## src/rtl/cl_msg_serializer.sv

```systemverilog
// rtl/cl_msg_serializer.sv - 128b capture message to 32b word serializer with capture trailer
//
// Pops 128b messages from a first-word-fall-through capture FIFO and writes
// them to the PC FIFO as four 32b words, most significant word first.
// A cl_done pulse queues one trailer word {TRAILER_TAG, message count}; it is
// written once the capture FIFO has drained.
//
// Ports
//   bus_clk    in   single clock
//   reset_n    in   synchronous reset, active low
//   in_data    in   head of the capture FIFO (FWFT)
//   in_empty   in   capture FIFO empty
//   in_rd_en   out  pop strobe to the capture FIFO
//   cl_done    in   one-cycle pulse, capture finished
//   out_data   out  word written to the PC FIFO
//   out_wr_en  out  write strobe to the PC FIFO
//   out_full   in   PC FIFO full
//   busy       out  serializer active or trailer pending
//   n_msg      out  messages popped since the last trailer
module cl_msg_serializer #(
   parameter logic [15:0] TRAILER_TAG = 16'hEEEE,
   parameter int          CNT_W       = 16
) (
   input  logic             bus_clk,
   input  logic             reset_n,
   input  logic [127:0]     in_data,
   input  logic             in_empty,
   output logic             in_rd_en,
   input  logic             cl_done,
   output logic [31:0]      out_data,
   output logic             out_wr_en,
   input  logic             out_full,
   output logic             busy,
   output logic [CNT_W-1:0] n_msg
);

   localparam logic [1:0] ST_IDLE    = 2'd0;
   localparam logic [1:0] ST_SEND    = 2'd1;
   localparam logic [1:0] ST_TRAILER = 2'd2;

   logic [1:0]       state;
   logic [1:0]       idx;
   logic [127:0]     shreg;
   logic             done_pend;
   logic [CNT_W-1:0] msg_cnt;

   logic             pop;
   logic             wr;
   logic             trailer_wr;
   logic [15:0]      cnt_ext;

   // Outputs are qualified with reset_n so nothing is popped or written
   // while reset is held, even though the FIFO may already hold data.
   // The pop at idx==0 in SEND lets the next message follow without a bubble.
   always_comb begin
      pop = reset_n && !in_empty &&
            ((state == ST_IDLE) ||
             (state == ST_SEND && idx == 2'd0 && !out_full));
   end

   always_comb begin
      wr = reset_n && !out_full &&
           (state == ST_SEND || state == ST_TRAILER);
   end

   always_comb begin
      trailer_wr = wr && (state == ST_TRAILER);
   end

   always_comb begin
      cnt_ext = '0;
      cnt_ext[CNT_W-1:0] = msg_cnt;
   end

   always_comb begin
      out_data = '0;
      if (reset_n) begin
         case (state)
            ST_SEND:    out_data = shreg[{idx, 5'b0} +: 32];
            ST_TRAILER: out_data = {TRAILER_TAG, cnt_ext};
            default:    out_data = '0;
         endcase
      end
   end

   assign in_rd_en  = pop;
   assign out_wr_en = wr;
   assign busy      = reset_n && ((state != ST_IDLE) || done_pend);
   assign n_msg     = msg_cnt;

   always_ff @(posedge bus_clk) begin
      if (!reset_n) begin
         state     <= ST_IDLE;
         idx       <= 2'd3;
         shreg     <= '0;
         done_pend <= 1'b0;
         msg_cnt   <= '0;
      end else begin
         // A pulse coinciding with the trailer write survives and produces
         // a second, zero-count trailer.
         done_pend <= cl_done || (done_pend && !trailer_wr);

         case (state)
            ST_IDLE: begin
               if (!in_empty) begin
                  state <= ST_SEND;
               end else if (done_pend) begin
                  state <= ST_TRAILER;
               end
            end
            ST_SEND: begin
               if (!out_full) begin
                  if (idx == 2'd0) begin
                     if (in_empty) begin
                        state <= ST_IDLE;
                     end
                  end else begin
                     idx <= idx - 2'd1;
                  end
               end
            end
            ST_TRAILER: begin
               if (!out_full) begin
                  msg_cnt <= '0;
                  state   <= ST_IDLE;
               end
            end
            default: begin
               state <= ST_IDLE;
            end
         endcase

         // Pops never happen in TRAILER, so this never collides with the clear.
         if (pop) begin
            shreg <= in_data;
            idx   <= 2'd3;
            if (msg_cnt != {CNT_W{1'b1}}) begin
               msg_cnt <= msg_cnt + 1'b1;
            end
         end
      end
   end

endmodule
```

## config.mk

```make
export PLATFORM = asap7
export DESIGN_NAME = cl_msg_serializer
export DESIGN_NICKNAME = d
export VERILOG_FILES = /design/src/rtl/cl_msg_serializer.sv
export SDC_FILE = /design/constraint.sdc
export NUM_CORES = 1
export LEC_CHECK = 0
export CAP_MARGIN = 10
export CORE_AREA = 1 1 20.7 15.1
export CORNER = TC
export CTS_CLUSTER_SIZE = 14
export DETAILED_ROUTE_END_ITERATION = 8
export DIE_AREA = 0 0 21.7 16.1
export DONT_BUFFER_PORTS = 1
export SYNTH_ARGS = -nofsm -noshare
export SYNTH_HDL_FRONTEND = slang
export SYNTH_SLANG_ARGS = --single-unit
```

## constraint.sdc

```tcl
# times in ps, capacitances in fF
create_clock -name bus_clk -period 485 [get_ports bus_clk]
set_clock_uncertainty 15 [all_clocks]
set_input_delay 24.25 -clock bus_clk [delete_from_list [all_inputs] [get_ports bus_clk]]
set_output_delay 24.25 -clock bus_clk [all_outputs]
set_load 2 [all_outputs]
```

==> flow_summary.toml, run 1 <==
[outcome]
status = "finished with violations"
violations = "negative hold slack, max-slew violations"

[synth]
synth_top_area_share_pct = 40.40
yosysWarnings = 1
synth_nets = 1063
synthTopCellsByArea = "DFFHQNx1 40%, AO21x1 15%, AND3x1 11%"
syn_inst = 930
synth.cell_area_um2 = 107.6
ys_types = 35
async_flop_share_pct = 0
avgSynthCellArea_um2 = 0.1157
ys_seq_area_share_pct = 40.40
synthFlopType = "DFFHQNx1"
yosysTopAreaCell = "DFFHQNx1"
synth-seq-cells = 149

[drt]
routed_via_density = 6.948
ant_nets = 0
drt-total-wl_um = 3140
avgRoutedWirePerCell_um = 2.193
drtIter0Drc = 293
route.detailed.drc = 0
dr.pass1.iters = 4
dr_total_vias = 9950

[sta]
setup_viol = 0
setup_ws_ps = 24.88
finalSetupTns_ps = 0
period_share_pct = 94.87
hold_viol_final = 72
fmax_ghz = 2.173
holdWs_ps = -38.74
period_needed_ps = 460.1
max_slew_margin_pct = -2.513
final_max_slew_viol_count = 35
worstMarginPinSlew_ps = 328.0
grt_setup_unrepaired = "false"

[critical_path]
startpoint_type = "flip-flop"
path_class = "reg -> reg"
path_max_fanout = 131
crit_path_start = "idx[0]$_SDFFE_PP1P_"
r2r_start = "idx[0]$_SDFFE_PP1P_"
worst_ep_required_time_ps = 543
arrival_ps = 518
crit_path_end_kind = "flip-flop"

[power]
powerDensity_nw_per_um2 = 6648
clockPowerShare_pct = 37.1
ir_worst_vdd_mv = 2.290
p_comb_share_pct = 19.8
switching_share_pct = 25.90
seqPwrFrac_pct = 43.2
switching_power_uw = 246.6
leakagePower_nw = 141.3
p_int_uw = 705.2

[clock_network]
postCtsSetupRepairBufs = 0
clk_latency_ps = 86
cts_sinks = 149
cts_resized = 0
cts.clk_slew.worst_paths_ps = 17
cts_buffers = 17
cts_buffer_depth = 2
cts_hold_buffers = 200
cts_tree = "done"
htreeDepth = 4
root_buffer = "BUFx4"

[floorplanning]
chipWidth_um = 21.70
die_area_um2 = 349.4
start_util_pct = 39.74
rows = 51
die_h_um = 16.10
ios = 184
coreArea_um2 = 270.7

[place]
hpwl_um = 1789
numPortBuffers = 0
place_area_um2 = 105.3
place.gp.congestion = 0.5444
post-place-ws_ps = 120.4

[global_routing]
grt-ovfl-total = 0
grt_pass1_wl_um = 4309
grt_pass1_vias = 7992
grt_max_degree = 170
track_usage_pct = 9.870

[cells_and_area]
fin_area_um2 = 143.2
drive_above_1_share_pct = 43.16
fillers = 1339
antenna_cells = 0
area_delta_synth_final_pct = 33.13
fin_nets = 1450
final_cell_mix = "439 x BUFx2, 190 x AO21x1, 158 x INVx1"
final_common_cell = "BUFx2"
post-route-util_pct = 52.90

[hold_path]
hp-start = "in_data[77]"
holdCritPathClass = "in -> reg"

[flow_run]
drv_cap = 0
[routing by layer]
metal | vias to the layer above | wire length (um) | global-route usage [%]
M1 | 3907 | - | -
M2 | 5247 | 1120 | 21.23
M3 | 670 | 1522 | 18.60
M4 | 126 | 371 | 4.986
M5 | 0 | 126 | 3.711
M6 | 0 | 0 | 0
M7 | - | 0 | 0
[area by class of cell]
cell class	instances	area (um2)	area share, %
multi-input combinational	542	51.07	35.67
sequential	149	43.49	30.37
timing repair buffer	448	33.14	23.14
inverter	159	6.998	4.887
clock buffer	24	4.622	3.228
tap	102	2.974	2.077
clock inverter	8	0.8894	0.6211
[Yosys cell counts (all sizes together), types with 2 or more instances]
| cell | instances |
|---|---|
| DFFHQN | 149 |
| OA211 | 40 |
| AO32 | 25 |
| OR4 | 7 |
| INV | 159 |
| BUF | 80 |
| OR2 | 2 |
| OR3 | 3 |
| OA21 | 31 |
| OAI22 | 2 |
| OR5 | 3 |
| AND2 | 8 |
| AOI21 | 2 |
| AND4 | 3 |
| OAI21 | 2 |
| AO21 | 190 |
| NAND2 | 50 |
| AND3 | 141 |
| NOR2 | 26 |
[cells by family after synthesis]
logic type      after synthesis  synth area share [%]
xor+xnor                      1                0.1491
buf+inv                     239                 12.12
compound gates              297                 27.00
simple gates                244                 20.33
flops                       149                 40.40
[state kept, by name (all words and copies together), names as in the netlist]
signal     count
shreg        128
state          2
n_msg         16
done_pend      1
idx            2
[per-stage QoR]
step | power [mW] | instances
floorplan | 0.5291 | 930
global placement | 0.5305 | 959
detailed placement | 0.5309 | 959
CTS | 0.9100 | 1191
global route | 0.9764 | 1432
finish | 0.9520 | 1432
[worst max-delay path, cell delays in order, from the launching register on]
cell	delay, ps
DFFHQNx3	71
AND2x2	26
AO21x1	47
NAND2x2	34
BUFx6f	50
AND3x1	51
AO21x1	19
BUFx2	18
BUFx2	17
[power groups by stage]
stage | clock network, mW | logic, mW | registers (mW)
6_report | 0.353 | 0.188 | 0.411
5_1_grt | 0.368 | 0.197 | 0.411
4_1_cts | 0.357 | 0.142 | 0.411
3_5_place_dp | 0 | 0.109 | 0.422
3_3_place_gp | 0 | 0.108 | 0.422
2_1_floorplan | 0 | 0.108 | 0.421
[worst paths after layout]
| kind | cells past startpoint | slack (ps) | endpoint |
|---|---|---|---|
| min | 3 | -39 | shreg[77]$_SDFFE_PN0P_ |
| max reg2reg | 8 | 25 | shreg[118]$_SDFFE_PN0P_ |
| min reg2reg | 2 | 57 | n_msg[15]$_SDFF_PN0_ |
| max | 8 | 25 | shreg[118]$_SDFFE_PN0P_ |
Note: power is estimated with default switching activity, not from simulation.
==> run 2: changes to the inputs <==
--- a/config.mk
+++ b/config.mk
@@ -12,6 +12,7 @@
 export DETAILED_ROUTE_END_ITERATION = 8
 export DIE_AREA = 0 0 21.7 16.1
 export DONT_BUFFER_PORTS = 1
+export PLACE_DENSITY = 0.66
 export SYNTH_ARGS = -nofsm -noshare
 export SYNTH_HDL_FRONTEND = slang
 export SYNTH_SLANG_ARGS = --single-unit
==> run 2 against run 1 <==
The flow finishes with violations (negative hold slack); combinational power hardly changed; non-clock buffer count is 2 lower; count of clock-buffer cells in the layout is 1 higher; flip-flop and latch count stayed put; critical path depth is 3 lower; worst setup slack worse by 2.9 ps; critical endpoint is now out_data[28].
==> flow_summary.toml, run 2 (synthesized netlist as in run 1, its figures left out) <==
[outcome]
status = "finished with violations"
violations = "negative hold slack"

[cells_and_area]
antenna_cells = 0
final_cell_mix = "438 x BUFx2, 190 x AO21x1, 157 x INVx1"
registers.top_by_ff_count = "shreg"
area_delta_synth_final_pct = 34.85
post-route-util_pct = 53.59
fillers = 1268
fin_nets = 1448
largest_register_ffs = 128
drive_above_1_share_pct = 43.07
final_common_cell = "BUFx2"

[critical_path]
cp_slowest_cell = "DFFHQNx3"
startpoint_type = "flip-flop"
worst_r2r_endpoint = "shreg[72]$_SDFFE_PN0P_"
path_cells = "BUFx6f -> BUFx24 -> INVx1 -> OA211x2 -> OA21x2"
r2r_cells = 8
r2r_start = "idx[0]$_SDFFE_PP1P_"
path_max_fanout = 69
path_class = "reg -> out"
r2r_slack_ps = 35
crit_path_start = "idx[0]$_SDFFE_PP1P_"
crit_path_end_kind = "primary output"
cp-endpoint = "out_data[28]"
arrival_ps = 424
cpPeakStageDelay_ps = 65
worst_ep_required_time_ps = 446

[power]
p_int_uw = 802.1
powerDensity_nw_per_um2 = 7315
leakagePower_nw = 145.4
clockPowerShare_pct = 43.5
ir_worst_vdd_mv = 3.213
seqPwrFrac_pct = 38.7
switching_power_uw = 258.7
fin_total_pwr_mw = 1.061
p_comb_share_pct = 17.8
switching_share_pct = 24.38

[drt]
routed_via_density = 6.967
m3_length_um = 1551
dr_wl_m4_um = 409
route.detailed.drc = 0
m2_length_um = 1113
avgRoutedWirePerCell_um = 2.231
dr.pass1.iters = 6
drt-total-wl_um = 3191
drtIter0Drc = 296
dr_total_vias = 9963
ant_nets = 0

[sta]
period_needed_ps = 463.0
period_share_pct = 95.47
grt_setup_unrepaired = "false"
finalSetupTns_ps = 0
setup_viol = 0
setup_ws_ps = 21.97
holdWs_ps = -39.26
fmax_ghz = 2.160
hold_viol_final = 73
final_max_slew_viol_count = 0
max_slew_margin_pct = 4.675
worstMarginPinSlew_ps = 305.0

[global_routing]
track_usage_pct = 9.855
grt_pass1_wl_um = 4324
grt-ovfl-total = 0
grt_pass1_vias = 8185
grt_max_degree = 170

[place]
hpwl_um = 1805
place.gp.congestion = 0.5550
post-place-ws_ps = 73.95
numPortBuffers = 0

[floorplanning]
die_h_um = 16.10
chipWidth_um = 21.70
start_util_pct = 39.74
ios = 184
die_area_um2 = 349.4
coreArea_um2 = 270.7
rows = 51

[clock_network]
clk_latency_ps = 88
cts_sinks = 149
cts_buffer_depth = 2
cts_buffers = 17
cts.clk_slew.worst_paths_ps = 18
cts_tree = "done"
postCtsSetupRepairBufs = 0
root_buffer = "BUFx4"
htreeDepth = 4

[flow_run]
drv_cap = 0

[hold_path]
holdCritPathClass = "in -> reg"
-- run 2: final cells by class --
cell class | count | area (um2) | area share, %
multi-input combinational | 542 | 51.07 | 35.21
sequential | 149 | 43.48 | 29.98
timing repair buffer | 446 | 33.30 | 22.96
inverter | 159 | 7.013 | 4.835
clock buffer | 25 | 6.546 | 4.513
tap | 102 | 2.974 | 2.051
clock inverter | 7 | 0.6561 | 0.4524
-- run 2: worst max-delay path: cells and delay by family (launching register included) --
kind / cells / cell delay (ps)
buf+inv: 3 / 127
flops: 1 / 65
compound gates: 2 / 81
-- run 2: metal layers --
layer  GRT usage [%]  part of all wire [%]  vias up
M1                 -                     -     3903
M2             21.26                    35     5235
M3             18.51                    49      702
M4             5.151                    13      123
M5             3.525                   3.6        0
M6                 0                     0        0
M7                 0                     0        -
-- run 2: worst min path at each step --
| stage | startpoint | end | slack [ps] | depth (start not counted) |
|---|---|---|---|---|
| after detailed placement | in_empty | state[0]$_SDFFE_PN0P_ | 7 | 1 |
| after floorplan | in_empty | state[0]$_SDFFE_PN0P_ | 6 | 1 |
| after global placement | in_empty | state[0]$_SDFFE_PN0P_ | 6 | 1 |
| after global routing | in_data[114] | shreg[114]$_SDFFE_PN0P_ | -47 | 3 |
| final | in_data[74] | shreg[74]$_SDFFE_PN0P_ | -39 | 3 |
| after CTS | in_data[78] | shreg[78]$_SDFFE_PN0P_ | -77 | 1 |
-- run 2: stage by stage --
stage / std cells / area [um2] / hold WS, ps
5_1_grt: 1430 / 145.0 / -46.68
3_3_place_gp: 958 / 105.3 / 6.469
4_1_cts: 1190 / 127.1 / -76.53
2_1_floorplan: 930 / 107.6 / 5.967
3_5_place_dp: 958 / 105.3 / 6.816
6_report: 1430 / 145.0 / -39.26
-- run 2: power groups by stage --
stage | registers (mW) | clock network, mW | logic, mW
finish | 0.410 | 0.461 | 0.189
global route | 0.411 | 0.475 | 0.197
CTS | 0.410 | 0.463 | 0.142
detailed placement | 0.422 | 0 | 0.109
global placement | 0.422 | 0 | 0.108
floorplan | 0.421 | 0 | 0.108
-- run 2: timing repair --
action	CTS	global route
endpoints found under the hold margin	149	149
hold buffers	200	239
setup endpoints to repair	9	0
gates resized for setup	1	0
==> run 3: changes to the inputs <==
--- a/config.mk
+++ b/config.mk
@@ -5,12 +5,13 @@
 export SDC_FILE = /design/constraint.sdc
 export NUM_CORES = 1
 export LEC_CHECK = 0
+export ABC_AREA = 1
 export CAP_MARGIN = 10
-export CORE_AREA = 1 1 20.7 15.1
+export CORE_AREA = 1 1 20.5 14.9
 export CORNER = TC
 export CTS_CLUSTER_SIZE = 14
 export DETAILED_ROUTE_END_ITERATION = 8
-export DIE_AREA = 0 0 21.7 16.1
+export DIE_AREA = 0 0 21.5 15.9
 export DONT_BUFFER_PORTS = 1
 export PLACE_DENSITY = 0.66
 export SYNTH_ARGS = -nofsm -noshare
==> run 3 against run 2 <==
The flow still finishes with violations (negative hold slack); synthesized cell count is 13% lower; die area decreased by 2.2%; register-to-register slack better by 76 ps.
==> flow_summary.toml, run 3 <==
[clock_network]
cts_tree = "done"
root_buffer = "BUFx4"
cts_buffers = 17
postCtsSetupRepairBufs = 0
cts_hold_buffers = 180
clk_latency_ps = 86
htreeDepth = 4
cts_resized = 0
cts_sinks = 149
cts.clk_slew.worst_paths_ps = 18
cts_buffer_depth = 2

[sta]
max_slew_margin_pct = 26.30
period_needed_ps = 444.4
grt_setup_unrepaired = "false"
period_share_pct = 91.63
final_max_slew_viol_count = 0
setup_viol = 0
hold_viol_final = 87
fmax_ghz = 2.250
finalSetupTns_ps = 0
holdWs_ps = -38.36
worstMarginPinSlew_ps = 235.9

[power]
leakagePower_nw = 133.4
switching_share_pct = 27.07
powerDensity_nw_per_um2 = 8551
seqPwrFrac_pct = 39.0
switching_power_uw = 321.4
clockPowerShare_pct = 34.3
p_int_uw = 865.8
p_comb_share_pct = 26.7
ir_worst_vdd_mv = 4.790

[place]
place.gp.congestion = 0.5393
place_area_um2 = 103.7
numPortBuffers = 0
hpwl_um = 1709

[global_routing]
grt_pass1_wl_um = 3902
grt-ovfl-total = 0
grt_max_degree = 80
grt_pass1_vias = 7227
track_usage_pct = 9.289

[critical_path]
path_max_fanout = 17
crit_buf_inv = 2
worst_r2r_endpoint = "shreg[15]$_SDFFE_PN0P_"
crit_path_end_kind = "primary output"
path_common_cell = "INVx1"
path_cells = "INVx1 -> AND3x1 -> NOR2x1 -> INVx1 -> AND2x2"
r2r_slack_ps = 110
r2r_cells = 8
path_class = "reg -> out"
cpPeakStageDelay_ps = 81
r2r_start = "state[1]$_SDFFE_PN0P_"
crit_family = "simple AND/OR/NAND/NOR gates"
arrival_ps = 405
worst_ep_required_time_ps = 446
startpoint_type = "flip-flop"
cp_slowest_cell = "AND3x1"

[cells_and_area]
registers.top_by_ff_count = "shreg"
largest_register_ffs = 128
final_cell_mix = "397 x BUFx2, 156 x INVx1, 148 x DFFHQNx1"
final_common_cell = "BUFx2"
fin_area_um2 = 138.9
drive_above_1_share_pct = 52.99
antenna_cells = 0
fin_nets = 1309
area_delta_synth_final_pct = 32.46

[floorplanning]
die_h_um = 15.90
chipWidth_um = 21.50
die_area_um2 = 341.9
coreArea_um2 = 267.7
ios = 184
rows = 51
start_util_pct = 39.16

[outcome]
status = "finished with violations"
violations = "negative hold slack"

[drt]
avgRoutedWirePerCell_um = 2.204
ant_nets = 0
drtIter0Drc = 147
dr.pass1.iters = 3
dr_total_vias = 8906
drt-total-wl_um = 2845
route.detailed.drc = 0
routed_via_density = 6.899

[synth]
synth-seq-cells = 149
synthTopCellsByArea = "DFFHQNx1 41%, AO22x2 14%, AO21x1 7.4%"
ys_seq_area_share_pct = 41.45
synth_nets = 941
synth.cell_area_um2 = 104.8
yosysWarnings = 1
syn_inst = 808
avgSynthCellArea_um2 = 0.1297
synthFlopType = "DFFHQNx1"
synth_top_area_share_pct = 41.45
yosys-top-cells-count = "157 x INVx1, 149 x DFFHQNx1, 100 x AO22x2"
yosysMostFrequentCell = "INVx1"
async_flop_share_pct = 0
ys_types = 26
yosysTopAreaCell = "DFFHQNx1"

[hold_path]
holdCritPathClass = "in -> reg"
hold_depth = 3
worstHoldEndpoint = "shreg[117]$_SDFFE_PN0P_"
hp-start = "in_data[117]"

[flow_run]
drv_cap = 0
-- run 3: changes by cell type after synthesis, sizes merged, moves of 16 or more --
cell,before,now
AND3,141,4
OA21,31,50
AOI21,2,23
NAND2,50,34
OA211,40,0
AO22,0,128
BUF,80,58
AO21,190,89
-- run 3: stage by stage --
step	utilization, %	hold slack, ps	setup WS, ps	cells	power [mW]
after floorplan	-	17.86	213.3	808	0.6804
after global placement	38.75	17.51	136.9	863	0.6917
after detailed placement	38.75	17.56	133.4	863	0.6924
after CTS	45.99	-74.02	39.73	1075	1.134
after global routing	51.87	-44.10	20.62	1291	1.218
final	51.87	-38.36	40.57	1291	1.187
-- run 3: how the worst max path moves through the flow --
| stage | startpoint | endpoint | slack [ps] | depth (start not counted) |
|---|---|---|---|---|
| finish | state[1]$_SDFFE_PN0P_ | out_data[27] | 41 | 5 |
| detailed placement | state[1]$_SDFFE_PN0P_ | out_data[26] | 133 | 5 |
| global route | state[1]$_SDFFE_PN0P_ | out_data[31] | 21 | 5 |
| floorplan | state[0]$_SDFFE_PN0P_ | out_data[17] | 213 | 7 |
| global placement | state[1]$_SDFFE_PN0P_ | out_data[27] | 137 | 5 |
| CTS | state[1]$_SDFFE_PN0P_ | out_data[26] | 40 | 5 |
-- run 3: kinds of logic (layout without fill, tap and decap cells) --
kind of cell              count (synthesis)  after routing  synth area share [%]
AOI/OAI and AO/OA                       324            324                 36.08
and+or+nand+nor                         107            107                 9.666
xor gates and xnor gates                  5              5                0.7650
DFF                                     149            149                 41.45
buffers and inverters                   223            604                 12.04
-- run 3: cell type report --
cell class	instances	area, um2
clock buffers	27	5.803
clock inverters	5	0.4666
fillers	1277	128.8
inverters	165	7.392
multi-input cells	436	48.76
flip-flops and latches	149	43.46
well taps	102	2.974
repair buffers	407	30.01
-- run 3: layer usage --
layer,wire [um],part of all wire (%),vias to the layer above,track usage [%]
M2,1089,38,4693,22.63
M7,0,0,-,0
M3,1253,44,649,15.56
M4,382,13,107,4.412
M1,-,-,3457,-
M6,0,0,0,0
M5,120,4.2,0,3.358
-- run 3: power by group through the flow --
stage          logic (mW)  registers, mW  clock network (mW)
2_1_floorplan       0.207          0.473                   0
5_1_grt             0.333          0.464               0.422
4_1_cts             0.263          0.463               0.408
6_report            0.317          0.463               0.407
3_3_place_gp        0.217          0.474                   0
3_5_place_dp        0.218          0.475                   0
-- run 3: worst register-to-register path: cells and delay by family (launching register included) --
family                 cells  stage delay (ps)
AOI/OAI and AO/OA          2               82
and+or+nand+nor            3              106
buffers and inverters      3               86
DFF                        1               73
